`src/rtl/imm_extend_pipe.sv`:
```
// Immediate extender with a one-cycle valid/ready output stage.
// Optional one-entry skid buffer enabled by defining IMM_EXT_SKID_EN.
module imm_extend_pipe #(
   parameter int IN_W  = 16,
   parameter int OUT_W = 32
) (
   input  logic             clk,
   input  logic             reset,
   input  logic             in_valid,
   output logic             in_ready,
   input  logic [IN_W-1:0]  in_imm,
   input  logic [1:0]       in_mode,
   input  logic             flush,
   output logic             out_valid,
   input  logic             out_ready,
   output logic [OUT_W-1:0] out_data
);

   // state | meaning
   // EMPTY | nothing held
   // ONE   | output register valid
   // TWO   | output register plus skid entry valid (skid build only)
   typedef enum logic [1:0] {
      EMPTY = 2'b00,
      ONE   = 2'b01,
      TWO   = 2'b10
   } state_t;

   state_t           state, state_nxt;
   logic [OUT_W-1:0] out_reg, out_nxt;
   logic [OUT_W-1:0] ext_res;
   logic [OUT_W-1:0] sext;
   logic             accept, take;

   assign sext = {{(OUT_W-IN_W){in_imm[IN_W-1]}}, in_imm};

   always_comb begin
      ext_res = '0;
      case (in_mode)
         2'b00:   ext_res = {{(OUT_W-IN_W){1'b0}}, in_imm};
         2'b01:   ext_res = sext;
         2'b10:   ext_res = {in_imm, {(OUT_W-IN_W){1'b0}}};
         default: ext_res = sext << 2;
      endcase
   end

   assign out_valid = (state != EMPTY);
   assign out_data  = out_valid ? out_reg : '0;
   assign take      = out_valid && out_ready;
   assign accept    = in_valid && in_ready;

`ifdef IMM_EXT_SKID_EN
   logic [OUT_W-1:0] skid_reg, skid_nxt;

   // Depends only on the state register, so out_ready never reaches in_ready.
   assign in_ready = (state != TWO);

   always_ff @(posedge clk or posedge reset) begin
      if (reset) skid_reg <= '0;
      else       skid_reg <= skid_nxt;
   end
`else
   assign in_ready = !out_valid || out_ready;
`endif

   always_ff @(posedge clk or posedge reset) begin
      if (reset) begin
         state   <= EMPTY;
         out_reg <= '0;
      end else begin
         state   <= state_nxt;
         out_reg <= out_nxt;
      end
   end

   always_comb begin
      state_nxt = state;
      out_nxt   = out_reg;
`ifdef IMM_EXT_SKID_EN
      skid_nxt  = skid_reg;
`endif
      case (state)
         EMPTY: begin
            if (accept) begin
               state_nxt = ONE;
               out_nxt   = ext_res;
            end
         end
         ONE: begin
            if (accept && take) begin
               out_nxt = ext_res;
            end else if (take) begin
               state_nxt = EMPTY;
               out_nxt   = '0;
            end else if (accept) begin
`ifdef IMM_EXT_SKID_EN
               state_nxt = TWO;
               skid_nxt  = ext_res;
`else
               state_nxt = ONE;
`endif
            end
         end
         TWO: begin
`ifdef IMM_EXT_SKID_EN
            if (take) begin
               state_nxt = ONE;
               out_nxt   = skid_reg;
               skid_nxt  = '0;
            end
`else
            state_nxt = EMPTY;
            out_nxt   = '0;
`endif
         end
         default: begin
            state_nxt = EMPTY;
            out_nxt   = '0;
         end
      endcase

      if (flush) begin
         state_nxt = EMPTY;
         out_nxt   = '0;
`ifdef IMM_EXT_SKID_EN
         skid_nxt  = '0;
`endif
      end
   end

endmodule

```
`config.mk`:
```
export PLATFORM = ihp-sg13g2
export DESIGN_NAME = imm_extend_pipe
export DESIGN_NICKNAME = d
export VERILOG_FILES = /design/src/rtl/imm_extend_pipe.sv
export SDC_FILE = /design/constraint.sdc
export NUM_CORES = 1
export LEC_CHECK = 0
export BUFFER_PORTS_ARGS = -buffer_cell sg13g2_buf_2
export CAP_MARGIN = 20
export CORE_MARGIN = 25
export CORE_UTILIZATION = 49
export DETAILED_ROUTE_END_ITERATION = 10
export PLACE_DENSITY = 0.75
export SLEW_MARGIN = 20
export SYNTH_ARGS = -nofsm -noshare
export SYNTH_HDL_FRONTEND = slang
export SYNTH_SLANG_ARGS = --single-unit
```
`constraint.sdc`:
```
create_clock -name clk -period 1.3 [get_ports clk]
set_clock_uncertainty 0.1 [all_clocks]
set_input_delay 0.195 -clock clk [delete_from_list [all_inputs] [get_ports clk]]
set_output_delay 0.195 -clock clk [all_outputs]
set_load 0.03 [all_outputs]
```
==> results of run 1 <==
per-stage QoR:
stage	worst slack [ps]	hold WS, ps
6_report	92.8	93.6
5_1_grt	-3.43	75.8
4_1_cts	21.9	71.1
3_5_place_dp	197	202
3_3_place_gp	212	201
2_1_floorplan	141	170
power by group through the flow:
stage	Clock (uW)	Combinational, uW	Sequential, uW
floorplan	0	180	1480
global placement	0	280	1480
detailed placement	0	282	1480
CTS	530	285	1470
global route	585	316	1470
finish	519	286	1470
cell families after synthesis:
group,after synthesis,share of synthesized area [%]
compound gates,64,19.3
buf+inv,53,10.5
flops,33,45.7
mux,1,0.513
simple gates,89,24.0
area by class of cell:
cell class,instances,share of cell area [%]
Clock inverter,7,0.880
Sequential cell,33,37.3
Clock buffer,9,3.02
Inverter,34,4.27
Multi-Input combinational cell,154,35.9
Timing Repair Buffer,89,18.6
cell usage after synthesis (2+ instances only):
| master | number |
|---|---|
| inv_1 | 34 |
| and2_1 | 33 |
| dfrbpq_1 | 33 |
| o21ai_1 | 28 |
| a21o_1 | 19 |
| nor3_1 | 16 |
| nand2_1 | 14 |
| a22oi_1 | 13 |
| buf_1 | 13 |
| or3_1 | 12 |
| buf_4 | 4 |
| nand2b_1 | 3 |
| nand3b_1 | 3 |
| a21oi_1 | 2 |
| a221oi_1 | 2 |
| nand3_1 | 2 |
| nor4_1 | 2 |
worst max-delay path, delay by kind of cell, from the launching register on:
family	cells	cell delay [ps]
buffers and inverters	3	360
AND/OR/NAND/NOR	1	100
flip-flops	1	220
routing by layer:
layer / global-route usage [%] / vias up
Metal4: 0 / 0
Metal2: 15.6 / 794
Metal1: - / 993
Metal3: 9.28 / 29
Metal5: 0 / -
cells in the final DEF, fill, tap and decap left out, drive strengths merged:
cell type | synthesis | final
or2 | 1 | 1
nor2 | 1 | 1
buf | 19 | 98
nor4 | 2 | 2
nand2 | 14 | 14
or3 | 12 | 12
nand3 | 2 | 2
nor2b | 1 | 1
a21oi | 2 | 2
and2 | 33 | 33
mux2 | 1 | 1
o21ai | 28 | 28
nor3 | 16 | 16
nand2b | 4 | 4
a221oi | 2 | 2
a21o | 19 | 19
nand3b | 3 | 3
inv | 34 | 41
dfrbpq | 33 | 33
a22oi | 13 | 13
how the worst max path moves through the flow:
stage,start,endpoint,slack (ps),cells past startpoint
2_1_floorplan,state[0]$_DFFE_PP0P_,out_reg[10]$_DFFE_PP0P_,140,6
3_3_place_gp,flush,out_reg[20]$_DFFE_PP0P_,210,5
3_5_place_dp,out_ready,out_reg[21]$_DFFE_PP0P_,200,5
4_1_cts,state[0]$_DFFE_PP0P_,out_data[17],20,4
5_1_grt,state[0]$_DFFE_PP0P_,out_data[29],-3,4
6_report,state[0]$_DFFE_PP0P_,out_data[31],90,4
timing repair:
| item | CTS | global route |
|---|---|---|
| resized for setup | 3 | 4 |
| endpoints found under the setup margin | 19 | 15 |
| hold buffers | 0 | 0 |
| hold endpoints to repair | 0 | 0 |
| pin swaps | 0 | 0 |
==> run_results.csv, run 1 <==
group,metric,value,unit
worst_setup_path,r2r.worst_path.cells,5,
final_layout,finish.utilization,61.6,%
placed_design,placed_cells,310,
hold_path,whs_endpoint,"state[0]$_DFFE_PP0P_",
final_layout,num_antenna_cells,0,
hold_path,min_path_cells,3,
final_layout,nFillCells,390,
sta,fin_crit,1210,ps
global_route,grt_start_max_net_pins,9,
power,vdd_drop_max,4850,uV
final_layout,fin_area,4330,um^2
route,wire_per_inst,24.1,um
global_route,track_usage,6.04,%
power,switching_share,19.3,%
global_route,grt_pass1_wl,11900,um
route,postRouteWirelength,7840,um
power,p_sw,438,uW
flow_run,drv_cap,0,
synth,yosys-top-cells-area,"dfrbpq_1 46%, and2_1 8.5%, o21ai_1 7.2%, a21o_1 6.8%, inv_1 5.2%",
route,drtIter0Drc,94,
sta,tns,0,ps
worst_setup_path,ff2ff_setup_slack,190,ps
worst_setup_path,critPathLaunchType,"flip-flop",
power,seq_power_share,64.6,%
synth,syn_area,3540,um^2
sta,drv_fanout,0,
final_layout,layoutNonFillerInstCount,326,
power,power,2270,uW
synth,synth.largest_area_cell,"dfrbpq_1",
status,outcome,"complete, no violations",
synth,synth_cells,240,
floorplanning,dieArea,18200,um^2
power,pwr-share-clk,22.8,%
worst_setup_path,r2r-start,"state[0]$_DFFE_PP0P_",
route,drc,0,
worst_setup_path,path_max_fanout,8,
final_layout,drive_above_1_share,24.5,%
route,wl_metal3,3410,um
sta,setup_viol,0,
power,p_per_area,525,nW/um^2
power,combPwrFrac,12.6,%
worst_setup_path,max_stage_delay,220,ps
power,p_int,1830,uW
final_layout,final_nets,344,
clock_tree,cts.sink_count,33,
worst_setup_path,path_cells,"buf_4 -> buf_2 -> and2_1 -> buf_2",
hold_path,hold_path_class,"input port to flip-flop",
placed_design,port_buffers,56,
floorplanning,die_h,135,um
floorplanning,ios,57,
clock_tree,cts_tree,"built",
power,cellLeakagePower,0.191,uW
hold_path,worstHoldStart,"in_valid",
placed_design,gp_congestion,0.498,
clock_tree,clkTransAtPathRegs,40,ps
route,wl_metal2,4260,um
clock_tree,clock_path_buffers,2,
route,firstDrtPassIters,4,
worst_setup_path,worstPathArrival,910,ps
clock_tree,htreeDepth,3,
worst_setup_path,r2r_end,"out_reg[23]$_DFFE_PP0P_",
global_route,grt_pass1_vias,1877,
floorplanning,rows,22,
sta,drv_slew,0,
synth,avgSynthCellArea,14.7,um^2
sta,tightest_slew,265,ps
route,vias,1816,
sta,final_hold_viol_count,0,
global_route,gr-total-overflow,0,
final_layout,largest_reg_flops,32,
worst_setup_path,path_common_cell,"buf_2",
final_layout,area_delta_synth_final,22.3,%
worst_setup_path,crit_slowest_cell,"dfrbpq_1",
floorplanning,core,7030,um^2
clock_tree,postCtsSetupRepairBufs,0,
global_route,antenna_found_initial,0,
synth,netlist.area_leader.share,45.7,%
floorplanning,die_w,135,um
synth,ys_ff_latch,33,
route,top_layer,"Metal4",
clock_tree,insertion_delay,220,ps
synth,synth_flop_cell,"dfrbpq_1",
sta,fin_crit_sh,92.9,%
worst_setup_path,path_class,"flip-flop to output pin",
synth,yosysWarnings,1,
sta,rsz0062_at_grt,"true",
placed_design,hpwl,6420,um
sta,slew_headroom,89.4,%
final_layout,register_area,1620,um^2
final_layout,multi_input_area,1550,um^2
floorplanning,start_util,50.4,%
route,vias_per_cell,5.57,
sta,fmax,0.828,GHz
route,ant_nets,0,
placed_design,placed_cell_area,4140,um^2
worst_setup_path,end_kind,"output pin",
clock_tree,cts_buffers,9,
synth,synth_seq_area_share,45.7,%
floorplanning,nWellTaps,0,
clock_tree,root_buffer,"buf_4",
synth,syn_nets,263,
worst_setup_path,required,1000,ps
route,metal4_length,174,um
synth,synth.distinct_cells,24,
No activity file was read; power rests on OpenSTA's default activity.
==> inputs of run 2 (changes only) <==
- CELL_PAD_IN_SITES_DETAIL_PLACEMENT: default -> 1
- CELL_PAD_IN_SITES_GLOBAL_PLACEMENT: default -> 2
- CORE_UTILIZATION: 49 -> 28
- PLACE_DENSITY: 0.75 -> default
- PLACE_DENSITY_LB_ADDON: default -> 0.1
==> run 2 against run 1 <==
First-iteration DRC count decreased by 1.1%. Routed wire length increased by 20%. Global-route usage decreased by 1.0 points. Clock power increased by 4.4%. Critical path type unchanged.
==> run_results.csv, run 2 (synthesis results as in run 1) <==
group,metric,value,unit
status,outcome,"complete, no violations",
flow_run,drv_cap,0,
worst_setup_path,r2r_end,"out_reg[17]$_DFFE_PP0P_",
route,ant_nets,0,
worst_setup_path,max_stage_delay,210,ps
route,vias,1862,
final_layout,area_delta_synth_final,23.4,%
sta,rsz0062_at_grt,"false",
clock_tree,htreeDepth,3,
floorplanning,start_util,28.9,%
power,cellLeakagePower,0.484,uW
global_route,grt_pass1_vias,2081,
sta,fin_crit,1170,ps
route,drtIter0Drc,93,
sta,fin_ws,126,ps
clock_tree,insertion_delay,230,ps
sta,slew_headroom,87.2,%
power,seq_power_share,63.5,%
global_route,track_usage,5.01,%
global_route,grt_start_max_net_pins,9,
power,pwr-share-clk,23.5,%
final_layout,drive_above_1_share,24.5,%
global_route,antenna_found_initial,0,
power,p_sw,470,uW
floorplanning,die_w,162,um
clock_tree,clock_path_buffers,2,
worst_setup_path,critPathLaunchType,"flip-flop",
sta,drv_slew,0,
floorplanning,core,12300,um^2
worst_setup_path,end_kind,"output pin",
worst_setup_path,startpoint,"state[0]$_DFFE_PP0P_",
clock_tree,cts.sink_count,33,
worst_setup_path,path_common_cell,"buf_4",
worst_setup_path,crit_buf_inv,3,
placed_design,hpwl,7580,um
worst_setup_path,required,1000,ps
floorplanning,ios,57,
final_layout,register_area,1620,um^2
hold_path,whs_endpoint,"state[0]$_DFFE_PP0P_",
sta,tightest_slew,322,ps
sta,drv_fanout,0,
final_layout,largest_reg_flops,32,
clock_tree,cts_tree,"built",
hold_path,hold_path_class,"input port to flip-flop",
global_route,gr-total-overflow,0,
final_layout,nFillCells,921,
power,vdd_drop_max,7130,uV
route,firstDrtPassIters,4,
power,combPwrFrac,13.0,%
worst_setup_path,path_cells,"buf_4 -> buf_4 -> and2_1 -> buf_2",
route,postRouteWirelength,9390,um
route,wire_per_inst,28.7,um
global_route,grt_pass1_wl,14300,um
floorplanning,nWellTaps,0,
worst_setup_path,worstPathArrival,880,ps
sta,fmax,0.852,GHz
sta,final_hold_viol_count,0,
placed_design,gp_congestion,0.491,
worst_setup_path,crit_slowest_cell,"dfrbpq_2",
worst_setup_path,path_max_fanout,8,
worst_setup_path,crit_family,"buffers and inverters",
power,p_int,1840,uW
final_layout,mostFrequentLayoutCell,"buf_2",
sta,fin_crit_sh,90.3,%
sta,setup_viol,0,
route,drc,0,
worst_setup_path,r2r.worst_path.cells,4,
worst_setup_path,r2r-start,"state[0]$_DFFE_PP0P_",
floorplanning,die_h,162,um
worst_setup_path,path_class,"flip-flop to output pin",
sta,tns,0,ps
clock_tree,root_buffer,"buf_4",
final_layout,multi_input_area,1550,um^2
power,switching_share,20.4,%
floorplanning,dieArea,26400,um^2
clock_tree,cts_buffers,9,
clock_tree,clkTransAtPathRegs,40,ps
floorplanning,rows,29,
power,p_per_area,529,nW/um^2
final_layout,num_antenna_cells,0,
clock_tree,holdBufCountCts,0,
hold_path,min_path_cells,2,
placed_design,port_buffers,56,
route,vias_per_cell,5.69,
final_layout,final_nets,345,
final_layout,mostFrequentLayoutCells,"58 x buf_2, 41 x inv_1, 33 x and2_1, 32 x dfrbpq_1, 28 x o21ai_1",
placed_design,dp_slack,165,ps
hold_path,worstHoldStart,"flush",
worst_setup_path,ff2ff_setup_slack,210,ps
run 2: what timing repair did:
action                     CTS  global route
setup endpoints to repair   16            17
cloned                       0             0
gates resized for setup      5             4
setup buffers                0             0
run 2: layer usage:
metal	part of all wire [%]	wire length, um	global-route usage (%)
Metal5	0	0	0
Metal3	44	4150	7.95
Metal2	55	5170	12.6
Metal4	0.83	78	0
run 2: cell type report:
cell class | instances | share of cell area (%)
Sequential cell | 33 | 37.1
Multi-Input combinational cell | 154 | 35.6
Timing Repair Buffer | 90 | 19.3
Inverter | 34 | 4.24
Clock buffer | 9 | 2.99
Clock inverter | 7 | 0.872
run 2: power by group through the flow:
stage	Combinational (uW)	Clock, uW	Sequential [uW]
6_report	300	542	1470
5_1_grt	337	603	1470
4_1_cts	304	557	1470
3_5_place_dp	299	0	1480
3_3_place_gp	300	0	1480
2_1_floorplan	180	0	1480
run 2: worst max-delay path by stage:
stage	slack [ps]	to	cells after the start
3_5_place_dp	160	out_data[24]	4
4_1_cts	30	out_data[4]	4
2_1_floorplan	140	out_reg[10]$_DFFE_PP0P_	6
3_3_place_gp	170	out_data[4]	4
6_report	130	out_data[24]	4
5_1_grt	30	out_data[17]	4
run 2: through the flow:
stage | utilization (%) | hold slack [ps] | std cells | cell area (um^2) | total power (uW)
after floorplan | - | 170 | 240 | 3540 | 1660
after global placement | 34.0 | 187 | 311 | 4170 | 1780
after detailed placement | 34.0 | 190 | 311 | 4170 | 1780
after CTS | 35.5 | 35.8 | 327 | 4350 | 2330
after global routing | 35.6 | 40.5 | 327 | 4370 | 2410
final | 35.6 | 46.3 | 327 | 4370 | 2310
==> inputs of run 3 (changes only) <==
- clock period: 1.3 -> 1.1 ns (I/O delays scaled with it)
==> run 3 against run 2 <==
Non-clock buffer count increased by 6. Sequential power increased by 18%. Via count increased by 0.59%. Die area unchanged. Clock power increased by 18%. First-iteration DRC count increased by 24%. Utilization increased by 4.0 points. Register-to-register slack got worse by 200 ps. Combinational power increased by 41%. Clock-buffer cell count unchanged. Largest cell class unchanged.
==> run_results.csv, run 3 (synthesis results as in run 1) <==
group,metric,value,unit
floorplanning,ios,57,
clock_tree,cts.sink_count,33,
route,ant_nets,0,
sta,setup_viol,0,
global_route,top_usage_layer,"Metal2",
final_layout,nFillCells,881,
final_layout,mostFrequentLayoutCells,"45 x buf_2, 40 x inv_1, 32 x and2_1, 32 x dfrbpq_1, 29 x buf_8",
worst_setup_path,path_class,"flip-flop to flip-flop",
power,p_per_area,575,nW/um^2
final_layout,largest_reg_flops,32,
status,outcome,"complete, no violations",
placed_design,placed_cell_area,4240,um^2
placed_design,dp_slack,17.2,ps
clock_tree,htreeDepth,3,
worst_setup_path,crit_slowest_cell,"dfrbpq_2",
worst_setup_path,r2r-start,"state[0]$_DFFE_PP0P_",
sta,fin_crit,1090,ps
floorplanning,die_h,162,um
sta,fin_crit_sh,98.9,%
global_route,metal4_usage,0,%
route,vias_per_cell,5.62,
placed_design,hpwl,7640,um
power,vdd_drop_max,6110,uV
worst_setup_path,path_max_fanout,8,
route,firstDrtPassIters,4,
sta,fmax,0.919,GHz
hold_path,hold_path_class,"input port to flip-flop",
flow_run,drv_cap,0,
worst_setup_path,required,1100,ps
clock_tree,cts_buffers,9,
route,drtIter0Drc,115,
global_route,metal2_usage,12.9,%
clock_tree,root_buffer,"buf_4",
worst_setup_path,end_kind,"flip-flop",
clock_tree,clkTransAtPathRegs,40,ps
final_layout,drive_above_1_share,30.3,%
sta,tns,0,ps
final_layout,mostFrequentLayoutCell,"buf_2",
final_layout,num_antenna_cells,0,
floorplanning,core,12300,um^2
global_route,antenna_found_initial,0,
route,wire_per_inst,28.2,um
sta,drv_fanout,0,
worst_setup_path,crit_family,"buffers and inverters",
global_route,track_usage,5.02,%
placed_design,port_buffers,56,
sta,fin_ws,12.3,ps
floorplanning,rows,29,
sta,slew_headroom,90.7,%
worst_setup_path,worstPathArrival,1090,ps
sta,final_hold_viol_count,0,
sta,drv_slew,0,
sta,whs,50.7,ps
sta,rsz0062_at_grt,"true",
global_route,grt_pass1_wl,14300,um
worst_setup_path,crit_buf_inv,3,
worst_setup_path,startpoint,"state[0]$_DFFE_PP0P_",
worst_setup_path,max_stage_delay,220,ps
global_route,grt_start_max_net_pins,9,
worst_setup_path,critPathLaunchType,"flip-flop",
final_layout,fin_area,4860,um^2
clock_tree,clock_path_buffers,2,
route,postRouteWirelength,9400,um
clock_tree,insertion_delay,230,ps
worst_setup_path,path_cells,"buf_2 -> mux2_2 -> buf_8 -> buf_4 -> or3_1 -> o21ai_1",
floorplanning,nWellTaps,0,
route,drc,0,
final_layout,final_nets,351,
global_route,gr-total-overflow,0,
global_route,grt_pass1_vias,2115,
placed_design,gp_congestion,0.490,
floorplanning,start_util,28.9,%
final_layout,multi_input_area,1590,um^2
final_layout,register_area,1620,um^2
clock_tree,cts_tree,"built",
floorplanning,dieArea,26400,um^2
power,cellLeakagePower,0.469,uW
hold_path,worstHoldStart,"in_valid",
global_route,grtUsagemetal3,7.78,%
floorplanning,die_w,162,um
route,vias,1873,
sta,tightest_slew,232,ps
final_layout,area_delta_synth_final,37.4,%
==> run 3: cell count changes in the layout (fill, tap and decap cells not counted), sizes merged <==
cell	delta
buf	+6
==> run 3: tightest hold or removal path, delay by kind of cell <==
kind	cells	cell delay, ps
buf+inv	2	120
compound gates	1	60
==> run 3: final timing paths <==
path / endpoint / slack (ps) / cells past startpoint
setup / recovery: out_reg[13]$_DFFE_PP0P_ / 10 / 6
hold / removal: state[0]$_DFFE_PP0P_ / 50 / 3
setup reg to reg: out_reg[13]$_DFFE_PP0P_ / 10 / 6
hold reg to reg: out_reg[14]$_DFFE_PP0P_ / 200 / 2
max in group asynchronous: out_reg[14]$_DFFE_PP0P_ / 490 / 3
min in group asynchronous: out_reg[9]$_DFFE_PP0P_ / 100 / 2
==> run 3: report_power, final <==
group / switching, uW / internal, uW
combinational: 224 / 200
clock: 320 / 319
sequential: 22.6 / 1710
total: 567 / 2230
==> run 3: per-layer routing <==
| metal | vias up | routed length (um) |
|---|---|---|
| Metal5 | - | 0 |
| Metal4 | 0 | 18 |
| Metal3 | 6 | 4200 |
| Metal2 | 862 | 5180 |
| Metal1 | 1005 | - |
==> run 3: cell type report <==
type | count | area share (%)
sequential | 33 | 33.3
clock inverter | 7 | 0.784
clock buffer | 9 | 2.69
multi-input combinational | 154 | 32.6
timing repair buffer | 96 | 26.8
inverter | 34 | 3.84
==> run 3: timing repair <==
item,in CTS,in global routing
pin swaps,1,4
resized for setup,21,41
setup buffers,4,0
setup endpoints to repair,30,58
hold endpoints to repair,0,0
hold buffers,0,0
==> run 3: stage by stage <==
step,instances,power [uW],utilization [%]
5_1_grt,333,2930,39.7
3_3_place_gp,313,2120,34.6
2_1_floorplan,240,1960,-
4_1_cts,333,2780,37.2
6_report,333,2800,39.7
3_5_place_dp,313,2120,34.6
